### src/rtl/uart_pkg.sv
// Shared UART definitions: serializer state encoding,
// frame geometry and line levels.
package uart_pkg;

  localparam int DATA_BITS = 8;

  localparam logic LINE_IDLE = 1'b1;
  localparam logic START_LVL = 1'b0;
  localparam logic STOP_LVL  = 1'b1;

  typedef enum logic [1:0] {
    ST_IDLE  = 2'd0,
    ST_START = 2'd1,
    ST_DATA  = 2'd2,
    ST_STOP  = 2'd3
  } tx_state_e;

endpackage

### src/rtl/tx_fifo.sv
// Single-clock byte FIFO feeding the transmitter;
// power-of-two depth so pointers wrap naturally.
module tx_fifo
  import uart_pkg::*;
#(
  parameter int DEPTH = 4
) (
  input  logic                 clk,
  input  logic                 reset,
  input  logic                 push,
  input  logic [DATA_BITS-1:0] wr_data,
  input  logic                 pop,
  output logic [DATA_BITS-1:0] rd_data,
  output logic                 full,
  output logic                 empty
);

  localparam int AW = $clog2(DEPTH);
  localparam logic [AW:0] FULL_CNT = DEPTH[AW:0];

  logic [AW-1:0] wr_ptr_q, wr_ptr_d;
  logic [AW-1:0] rd_ptr_q, rd_ptr_d;
  logic [AW:0]   count_q, count_d;
  logic [DATA_BITS-1:0] mem_q [DEPTH];
  logic [DATA_BITS-1:0] mem_d [DEPTH];
  logic do_push, do_pop;

  assign full    = (count_q == FULL_CNT);
  assign empty   = (count_q == '0);
  assign do_push = push & ~full;
  assign do_pop  = pop & ~empty;
  assign rd_data = mem_q[rd_ptr_q];

  always_comb begin
    mem_d    = mem_q;
    wr_ptr_d = wr_ptr_q;
    rd_ptr_d = rd_ptr_q;
    count_d  = count_q;
    if (do_push) begin
      mem_d[wr_ptr_q] = wr_data;
      wr_ptr_d = wr_ptr_q + 1'b1;
    end
    if (do_pop) begin
      rd_ptr_d = rd_ptr_q + 1'b1;
    end
    unique case ({do_push, do_pop})
      2'b10:   count_d = count_q + 1'b1;
      2'b01:   count_d = count_q - 1'b1;
      default: count_d = count_q;
    endcase
  end

  always_ff @(posedge clk) begin
    if (!reset) begin
      wr_ptr_q <= '0;
      rd_ptr_q <= '0;
      count_q  <= '0;
    end else begin
      wr_ptr_q <= wr_ptr_d;
      rd_ptr_q <= rd_ptr_d;
      count_q  <= count_d;
    end
  end

  // Storage needs no reset; occupancy alone defines validity.
  always_ff @(posedge clk) begin
    mem_q <= mem_d;
  end

endmodule

### src/rtl/transmitter.sv
// Buffered UART transmitter: byte FIFO plus
// start/data/stop serializer with a registered TXD.
module transmitter
  import uart_pkg::*;
#(
  parameter int CLKS_PER_BIT = 1,
  parameter int STOP_BITS    = 1,
  parameter int FIFO_DEPTH   = 4
) (
  input  logic                 clk,
  input  logic                 reset,
  input  logic [DATA_BITS-1:0] tx_data,
  input  logic                 tx_valid,
  output logic                 tx_ready,
  output logic                 TXD,
  output logic                 tx_busy
);

  localparam int STOP_CYC = CLKS_PER_BIT * STOP_BITS;
  localparam int CW = (STOP_CYC > 1) ? $clog2(STOP_CYC) : 1;
  localparam logic [CW-1:0] BIT_LAST  = CW'(CLKS_PER_BIT - 1);
  localparam logic [CW-1:0] STOP_LAST = CW'(STOP_CYC - 1);
  localparam logic [2:0]    LAST_BIT  = 3'(DATA_BITS - 1);

  tx_state_e state_q, state_d;
  logic [CW-1:0] cnt_q, cnt_d;
  logic [2:0] bit_q, bit_d;
  logic [DATA_BITS-1:0] shift_q, shift_d;
  logic txd_q, txd_d;

  logic fifo_full, fifo_empty, pop;
  logic [DATA_BITS-1:0] fifo_head;

  tx_fifo #(
    .DEPTH (FIFO_DEPTH)
  ) u_fifo (
    .clk     (clk),
    .reset   (reset),
    .push    (tx_valid & tx_ready),
    .wr_data (tx_data),
    .pop     (pop),
    .rd_data (fifo_head),
    .full    (fifo_full),
    .empty   (fifo_empty)
  );

  assign tx_ready = ~fifo_full;
  assign tx_busy  = (state_q != ST_IDLE) | ~fifo_empty;
  assign TXD      = txd_q;

  always_comb begin
    state_d = state_q;
    cnt_d   = cnt_q;
    bit_d   = bit_q;
    shift_d = shift_q;
    pop     = 1'b0;
    unique case (state_q)
      ST_IDLE: begin
        if (!fifo_empty) begin
          pop     = 1'b1;
          shift_d = fifo_head;
          cnt_d   = '0;
          state_d = ST_START;
        end
      end
      ST_START: begin
        if (cnt_q == BIT_LAST) begin
          cnt_d   = '0;
          bit_d   = '0;
          state_d = ST_DATA;
        end else begin
          cnt_d = cnt_q + 1'b1;
        end
      end
      ST_DATA: begin
        if (cnt_q == BIT_LAST) begin
          cnt_d   = '0;
          shift_d = shift_q >> 1;
          bit_d   = bit_q + 3'd1;
          if (bit_q == LAST_BIT) begin
            state_d = ST_STOP;
          end
        end else begin
          cnt_d = cnt_q + 1'b1;
        end
      end
      ST_STOP: begin
        if (cnt_q == STOP_LAST) begin
          cnt_d = '0;
          // Chain straight into the next frame when data waits.
          if (!fifo_empty) begin
            pop     = 1'b1;
            shift_d = fifo_head;
            state_d = ST_START;
          end else begin
            state_d = ST_IDLE;
          end
        end else begin
          cnt_d = cnt_q + 1'b1;
        end
      end
      default: state_d = ST_IDLE;
    endcase

    unique case (state_d)
      ST_START: txd_d = START_LVL;
      ST_DATA:  txd_d = shift_d[0];
      ST_STOP:  txd_d = STOP_LVL;
      default:  txd_d = LINE_IDLE;
    endcase
  end

  always_ff @(posedge clk) begin
    if (!reset) begin
      state_q <= ST_IDLE;
      cnt_q   <= '0;
      bit_q   <= '0;
      shift_q <= '0;
      txd_q   <= LINE_IDLE;
    end else begin
      state_q <= state_d;
      cnt_q   <= cnt_d;
      bit_q   <= bit_d;
      shift_q <= shift_d;
      txd_q   <= txd_d;
    end
  end

endmodule

### config.mk
export PLATFORM = asap7
export DESIGN_NAME = transmitter
export DESIGN_NICKNAME = d
export VERILOG_FILES = /design/src/rtl/uart_pkg.sv /design/src/rtl/tx_fifo.sv /design/src/rtl/transmitter.sv
export SDC_FILE = /design/constraint.sdc
export NUM_CORES = 1
export LEC_CHECK = 0
export BUFFER_PORTS_ARGS = -buffer_cell BUFx2_ASAP7_75t_R
export CORE_AREA = 1 1 13.8 14
export CORNER = BC
export DETAILED_ROUTE_END_ITERATION = 16
export DIE_AREA = 0 0 14.8 15
export GPL_TIMING_DRIVEN = 0
export PLACE_DENSITY_LB_ADDON = 0.12
export SLEW_MARGIN = 40
export SYNTH_ARGS = -nofsm -noshare
export SYNTH_HDL_FRONTEND = slang
export SYNTH_SLANG_ARGS = --single-unit
### constraint.sdc
# times in ps, capacitances in fF
create_clock -name clk -period 204 [get_ports clk]
set_input_delay 10.2 -clock clk [delete_from_list [all_inputs] [get_ports clk]]
set_output_delay 10.2 -clock clk [all_outputs]
set_load 2 [all_outputs]
==> metrics.yaml, run 1 <==
status: "finished clean"
ys_seq_elements: 53
wl_m3_um: 366
worstPathArrival_ps: 184
crit_start: "state_q[1]"
start_util_pct: 23.65
ys_top_cells_by_area: "DFFHQNx1, NOR2x1, OA211x2, AO21x1, NAND2x1"
via_per_inst: 5.799
power_density_mw_per_mm2: 40180
timing.final.hold_violations: 0
io_buffers: 13
setup-tns-final_ps: 0
fin_cells: 438
holdCritStartpoint: "tx_data[4]"
maxCapViolCount: 0
required_ps: 194
ios: 14
busiest_layer: "M2"
drv_slew: 0
hpwl_um: 542.9
final_antenna_net_count: 0
numClockSinks: 53
async_flop_share_pct: 0
dr.first_iter.drc_count: 55
ys_types: 26
rows: 47
wire_per_inst_um: 1.781
vias: 2540
grt_pass1_wl_mm: 1.252
synth_top_area_share_pct: 40.41
slowest_delay_ps: 53
clkLatencyLatePin_ps: 47
ir_worst_vdd_mv: 5.434
cp_cell_sequence: "BUFx2 -> NAND2x2 -> OR2x2 -> BUFx2"
firstDrtPassIters: 3
die_w_um: 14.80
avgSynthCellArea_um2: 0.1266
tightest_slew_ps: 43.94
clk_path_buf_depth: 2
synth_top_area_cell: "DFFHQNx1"
placed_area_um2: 41.93
syn-num-nets: 313
leakage_nw: 27.74
htree_num_levels: 2
ys.flop_type: "DFFHQNx1"
fin_crit_sh_pct: 95.07
grtUsagem3_pct: 8.695
wl_m2_um: 369
syn_to_final_growth_pct: 16.13
die_h_um: 15
final_area_um2: 44.41
yosysWarnings: 1
max_freq_ghz: 5.156
die_area_um2: 222.0
seq_area_frac_synth_pct: 40.41
crit_type: "flop to primary output"
core-area_um2: 161.7
m2_usage_pct: 10.82
overflow: 0
syn_area_um2: 38.24
r2r_start: "u_fifo.count_q[0]"
drc: 0
wl_m4_um: 29
place.gp.congestion: 0.4901
clkTransAtPathRegs_ps: 25
grt_setup_unrepaired: "false"
synth_commonest_cells: "DFFHQNx1, NOR2x1, AO21x1"
cp-start-kind: "flop"
cpMostUsedCell: "BUFx2"
cts_tree: "done"
path_max_fanout: 10
cts_buffers: 5
grt_pass1_vias: 2482
drive_gt1_share_pct: 38.08
end_kind: "primary output"
dp_cells: 409
finalCriticalPeriod_ps: 193.9
power_mw: 1.785
grt_use_total_pct: 4.566
worstHoldPathType: "input pin to flop"
drt-total-wl_um: 780
cts-root-buf: "BUFx4"
maxSlewHeadroom_pct: 86.27
setup_viol: 0
cp_slowest_cell: "DFFHQNx2"
grt_util_m4_pct: 1.542
grt_max_degree: 19
synthCells: 302
hold_slack_ps: 1.562
nets: 354
diodes: 0
skew_ps: 3.472
synthMostInstantiatedCell: "DFFHQNx1"
-- repair_timing --
item | 4_1_cts | 5_1_grt
endpoints found under the hold margin | 35 | 1
pin swaps | 0 | 0
hold buffers | 18 | 1
setup buffers | 2 | 1
endpoints found under the setup margin | 1 | 1
resized for setup | 1 | 2
-- worst max-delay path, delay by kind of cell (launching register included) --
kind | cells | cell delay, ps
buf+inv | 2 | 44
flops | 1 | 53
simple gates | 2 | 36
-- layout by cell type, fill, tap and decap left out, types with 3 or more instances in the layout --
cell type,netlist,routed
INVx1,31,31
AND3x1,8,8
OA21x2,21,21
XNOR2x2,5,5
NAND2x1,31,30
DFFHQNx1,53,51
BUFx4,0,5
AO21x1,34,34
OA211x2,26,26
AND2x2,8,8
BUFx3,4,6
BUFx6f,6,6
OR3x1,14,14
BUFx2,7,39
NOR2x1,37,37
OR2x2,3,3
-- metal layers --
metal  share of wire, %  up-vias
M7                    0        -
M6                    0        0
M5                  2.1        0
M4                  3.7       14
M3                   47       66
M2                   47     1377
M1                    -     1083
-- state kept, by name (all words and copies together) (netlist names) --
register,count
u_fifo.rd_ptr_q,2
u_fifo.count_q,3
u_fifo.wr_ptr_q,2
TXD,1
bit_q,3
shift_q,8
u_fifo.mem_q,32
state_q,2
-- metrics by stage --
stage | setup slack (ps) | util, %
finish | 10.06 | 27.46
floorplan | 23.64 | -
detailed placement | 9.714 | 25.93
global route | 0.9240 | 27.46
CTS | 0.8441 | 27.37
global placement | 9.366 | 25.93
-- final timing paths --
path                                          to  slack [ps]  cells past startpoint
worst max-delay path                     tx_busy          10                      4
worst min-delay path            u_fifo.mem_q[12]           2                      4
worst max register to register  u_fifo.mem_q[25]          18                      8
worst min register to register        shift_q[6]          48                      2
-- kinds of logic (layout without fill, tap and decap cells) --
family,after synthesis,count (layout),share of synthesized area (%)
compound gates,86,86,22.91
xor+xnor,6,6,2.516
fa+ha+maj,1,1,0.3431
buf+inv,48,90,8.082
flops,53,53,40.41
simple gates,108,108,25.73
-- final cells by class --
type	instances	area, µm²
clock buffers	5	0.5103
flip-flops and latches	53	15.48
inverters	31	1.356
fillers	768	117.3
clock inverters	3	0.3208
well taps	94	2.741
multi-input cells	201	19.76
repair buffers	35	2.595
plain buffers	16	1.648
-- power by group --
| part | total (mW) | leakage (nW) | switching [mW] | internal, mW |
|---|---|---|---|---|
| clock | 0.227 | 0.641 | 0.154 | 0.0731 |
| sequential | 0.737 | 8.37 | 0.106 | 0.631 |
| combinational | 0.821 | 18.7 | 0.372 | 0.449 |
| total | 1.78 | 27.7 | 0.632 | 1.15 |
Note: power is estimated with default switching activity, not from simulation.
==> inputs of run 2 (changes only) <==
--- a/config.mk
+++ b/config.mk
@@ -6,11 +6,10 @@
 export NUM_CORES = 1
 export LEC_CHECK = 0
 export BUFFER_PORTS_ARGS = -buffer_cell BUFx2_ASAP7_75t_R
-export CORE_AREA = 1 1 13.8 14
+export CORE_AREA = 1 1 10.9 11.1
 export CORNER = BC
 export DETAILED_ROUTE_END_ITERATION = 16
-export DIE_AREA = 0 0 14.8 15
-export GPL_TIMING_DRIVEN = 0
+export DIE_AREA = 0 0 11.9 12.1
 export PLACE_DENSITY_LB_ADDON = 0.12
 export SLEW_MARGIN = 40
 export SYNTH_ARGS = -nofsm -noshare
==> run 2 against run 1 <==
  * Via count down 3.8%
  * Sequential share of layout area up 1.8 points
  * Critical path depth is the same
  * Die area down 35%
  * Critical path type unchanged
  * Highest routed layer unchanged
==> metrics.yaml, run 2 (synthesis gave the netlist of run 1 again) <==
cp_slowest_cell: "DFFHQNx1"
htree_num_levels: 2
postCtsHoldBufs: 17
ir_worst_vdd_mv: 7.691
path_max_fanout: 18
start_util_pct: 38.95
clk_path_buf_depth: 2
slowest_delay_ps: 47
syn_to_final_growth_pct: 10.26
fin_crit_sh_pct: 94.77
die_w_um: 11.90
place.gp.congestion: 0.5261
finalCriticalPeriod_ps: 193.3
post_cts.repair.setup_buffers: 0
tightest_slew_ps: 56.79
final_antenna_net_count: 0
overflow: 0
status: "finished clean"
post-place-ws_ps: 23.66
combPwrFrac_pct: 46.4
crit_type: "flop to primary output"
grt_use_total_pct: 5.451
drive_gt1_share_pct: 34.55
power_density_mw_per_mm2: 40230
switching_share_pct: 34.82
reg2regPathDepth: 5
holdCritStartpoint: "tx_data[7]"
final_area_um2: 42.17
vias: 2443
clkTransAtPathRegs_ps: 40
die_area_um2: 144.0
maxSlewHeadroom_pct: 82.25
p_seq_share_pct: 43.4
final_cell_mix: "DFFHQNx1, NOR2x1, BUFx2"
wire_per_inst_um: 1.507
grt_setup_unrepaired: "false"
r2r_start: "u_fifo.count_q[2]"
io_buffers: 13
cts_tree: "done"
fin_cells: 404
drv_slew: 0
switchingPower_uw: 590.6
worstPathArrival_ps: 183
drt-total-wl_um: 609
grt_max_degree: 36
maxCapViolCount: 0
leakage_nw: 25.86
p_int_mw: 1.106
core-area_um2: 98.18
cp-start-kind: "flop"
dp_cells: 380
top_register: "u_fifo.mem_q"
required_ps: 194
crit_buf_inv: 2
final_common_cell: "DFFHQNx1"
cts-root-buf: "BUFx2"
clkLatencyLatePin_ps: 46
reg_top3: "u_fifo.mem_q: 32 flops, shift_q: 8 flops"
max_freq_ghz: 5.173
diodes: 0
end_kind: "primary output"
setup_viol: 0
hpwl_um: 411.3
setup-tns-final_ps: 0
cts_buffers: 5
nets: 341
largest_register_ffs: 32
cp_cell_sequence: "BUFx3 -> NAND2x1 -> OR2x2 -> BUFx2"
holdPathEnd: "u_fifo.mem_q[15]"
crit_family: "flip-flops"
final_core_util_pct: 42.95
grt_pass1_wl_mm: 1.018
clkPwrFrac_pct: 10.2
placed_area_um2: 40.37
timing.final.hold_violations: 0
rows: 37
numClockSinks: 53
hold_path_depth: 4
skew_ps: 6.224
drc: 0
dr.first_iter.drc_count: 61
firstDrtPassIters: 4
via_per_inst: 6.047
worstHoldPathType: "input pin to flop"
cp_num_cells: 4
ctsResizeCount: 0
r2r_end: "shift_q[4]"
die_h_um: 12.10
ios: 14
setup_ws_ps: 10.68
rrSetupSlack_ps: 25
grt_pass1_vias: 2282
## run 2: changes by cell type in the layout (fill, tap and decap cells not counted)
cell / previous run / this run
BUFx3: 6 / 7
INVx3: 0 / 1
NAND2x2: 1 / 0
BUFx6f: 6 / 1
INVx5: 2 / 0
DFFHQNx1: 51 / 53
DFFHQNx2: 2 / 0
NAND2x1: 30 / 31
BUFx4: 5 / 0
BUFx2: 39 / 35
## run 2: area by class of cell
| class | count | area, µm² |
|---|---|---|
| multi-input combinational | 201 | 19.70 |
| clock buffer | 5 | 0.3645 |
| fill | 526 | 56.02 |
| tap | 74 | 2.158 |
| timing repair buffer | 38 | 2.945 |
| inverter | 31 | 1.356 |
| sequential | 53 | 15.45 |
| clock inverter | 2 | 0.1895 |
## run 2: metal layers
metal	vias to the layer above	global-route usage, %	wire length (µm)
M2	1316	13.73	291
M3	59	9.857	276
M5	0	1.507	13
M4	12	1.736	28
M1	1056	-	-
M7	-	0	0
M6	0	0	0
## run 2: metrics by stage
step	hold slack [ps]	total power, mW
finish	1.608	1.696
global route	0.2819	1.765
CTS	1.817	1.709
detailed placement	29.79	1.534
global placement	29.90	1.534
floorplan	13.78	1.472
## run 2: worst register-to-register path: cells and delay by family (launching register included)
family / cells / stage delay [ps]
compound gates: 2 / 36
fa+ha+maj: 1 / 33
flops: 1 / 57
simple gates: 2 / 45
## run 2: worst max-delay path by stage
stage                        end  slack (ps)              start
4_1_cts                  tx_busy           9  u_fifo.count_q[2]
5_1_grt                  tx_busy           3  u_fifo.count_q[2]
3_3_place_gp   u_fifo.count_q[2]          26  u_fifo.count_q[2]
6_report                 tx_busy          11         state_q[0]
3_5_place_dp   u_fifo.count_q[2]          24  u_fifo.count_q[2]
2_1_floorplan         shift_q[2]          24  u_fifo.count_q[2]
## run 2: power groups by stage
| stage | Combinational (mW) | Sequential (mW) | Clock (mW) |
|---|---|---|---|
| floorplan | 0.726 | 0.746 | 0 |
| global placement | 0.780 | 0.754 | 0 |
| detailed placement | 0.781 | 0.752 | 0 |
| CTS | 0.791 | 0.737 | 0.181 |
| global route | 0.831 | 0.745 | 0.189 |
| finish | 0.787 | 0.736 | 0.173 |
==> inputs of run 3 (changes only) <==
--- a/config.mk
+++ b/config.mk
@@ -6,11 +6,12 @@
 export NUM_CORES = 1
 export LEC_CHECK = 0
 export BUFFER_PORTS_ARGS = -buffer_cell BUFx2_ASAP7_75t_R
-export CORE_AREA = 1 1 10.9 11.1
+export CORE_AREA = 1 1 10.1 10.3
 export CORNER = BC
 export DETAILED_ROUTE_END_ITERATION = 16
-export DIE_AREA = 0 0 11.9 12.1
+export DIE_AREA = 0 0 11.1 11.3
 export PLACE_DENSITY_LB_ADDON = 0.12
+export SETUP_SLACK_MARGIN = 15.0
 export SLEW_MARGIN = 40
 export SYNTH_ARGS = -nofsm -noshare
 export SYNTH_HDL_FRONTEND = slang
==> run 3 against run 2 <==
  * Clock power rose by 47%
  * Critical path depth rose by 2
  * Sequential share of layout area fell by 0.86 points
  * Hold slack improved by 0.75 ps
  * Combinational power rose by 2.8%
  * Highest routed layer unchanged
==> metrics.yaml, run 3 (synthesis gave the netlist of run 1 again) <==
timing.final.hold_violations: 0
switching_share_pct: 33.50
final_core_util_pct: 51.89
io_buffers: 13
place.gp.congestion: 0.5320
maxSlewHeadroom_pct: 83.61
numClockSinks: 53
die_h_um: 11.30
setup_ws_ps: 25.45
clkTransAtPathRegs_ps: 39
p_seq_share_pct: 40.9
hold_path_depth: 4
max_freq_ghz: 5.601
p_int_mw: 1.196
final_common_cell: "DFFHQNx1"
syn_to_final_growth_pct: 13.00
wire_per_inst_um: 1.470
combPwrFrac_pct: 44.9
final_cell_mix: "DFFHQNx1, NOR2x1, BUFx2"
maxCapViolCount: 0
finalCriticalPeriod_ps: 178.6
rows: 34
core-area_um2: 83.28
final_area_um2: 43.22
end_kind: "flop"
via_per_inst: 6.139
reg_top3: "u_fifo.mem_q: 32 flops, shift_q: 8 flops"
clk_path_buf_depth: 2
drc: 0
firstDrtPassIters: 2
drive_gt1_share_pct: 36.31
fin_cells: 404
ios: 14
reg2regPathDepth: 6
largest_register_ffs: 32
hold_slack_ps: 2.362
fin_crit_sh_pct: 87.53
diodes: 0
power_mw: 1.799
overflow: 0
setup-tns-final_ps: 0
grt_use_total_pct: 6.064
dr.first_iter.drc_count: 77
htree_num_levels: 2
top_register: "u_fifo.mem_q"
drv_slew: 0
power_density_mw_per_mm2: 41630
start_util_pct: 45.92
vias: 2480
skew_ps: 5.515
switchingPower_uw: 602.6
worstPathArrival_ps: 214
crit_type: "flop to flop"
grt_pass1_vias: 2192
hpwl_um: 396.2
die_area_um2: 125.4
cts_tree: "done"
grt_setup_unrepaired: "false"
clkLatencyLatePin_ps: 45
cts_buffers: 5
cts-root-buf: "BUFx2"
path_max_fanout: 6
status: "finished clean"
worstHoldPathType: "input pin to flop"
grt_max_degree: 23
required_ps: 239
setup_viol: 0
die_w_um: 11.10
leakage_nw: 27.11
cp-start-kind: "flop"
ir_worst_vdd_mv: 11.60
tightest_slew_ps: 52.46
drt-total-wl_um: 594
grt_pass1_wl_um: 981
final_antenna_net_count: 0
nets: 346
clkPwrFrac_pct: 14.2
placed_area_um2: 40.05
post-place-ws_ps: 25.22
dp_cells: 373
==> run 3: changes by cell type in the layout (fill, tap and decap cells not counted), sizes merged <==
cell     delta
BUF         +7
INV         -2
CKINVDC     +1
==> run 3: critical path: stages (launching register included) <==
cell and delay [ps]:
DFFHQNx1 52, AND3x4 28, BUFx6f 14, MAJx2 29, NAND2x1 10, OA211x2 20
OA21x2 15
==> run 3: layout make-up <==
type | instances | area [µm²]
clock inverter | 1 | 0.3208
tap | 68 | 1.983
sequential | 53 | 15.47
multi-input combinational | 201 | 19.76
inverter | 31 | 1.356
clock buffer | 7 | 0.9185
fill | 450 | 40.07
timing repair buffer | 43 | 3.412
==> run 3: path summary, 6_finish.rpt <==
check                          from               to  slack [ps]
setup reg to reg  u_fifo.count_q[0]       shift_q[5]          25
hold reg to reg          shift_q[6]       shift_q[6]          48
hold / removal           tx_data[4]  u_fifo.mem_q[4]           2
setup / recovery  u_fifo.count_q[0]       shift_q[5]          25
==> run 3: power by group through the flow <==
| stage | Combinational, mW | Clock (mW) | Sequential (mW) |
|---|---|---|---|
| 2_1_floorplan | 0.726 | 0 | 0.746 |
| 3_3_place_gp | 0.767 | 0 | 0.754 |
| 3_5_place_dp | 0.769 | 0 | 0.753 |
| 4_1_cts | 0.784 | 0.258 | 0.737 |
| 5_1_grt | 0.851 | 0.269 | 0.746 |
| 6_report | 0.809 | 0.255 | 0.736 |
==> run 3: per-layer routing <==
layer / track usage, % / wire length, µm
M4: 1.840 / 33
M2: 15.20 / 286
M6: 0 / 0
M7: 0 / 0
M5: 1.775 / 13
M3: 10.87 / 262
==> run 3: timing repair <==
action                                  in CTS  in global routing
pin swaps                                    0                  1
setup buffers                                2                  4
cloned                                       0                  0
hold buffers                                17                  0
resized for setup                            2                  1
endpoints found under the setup margin       1                  1
hold endpoints to repair                    38                  0
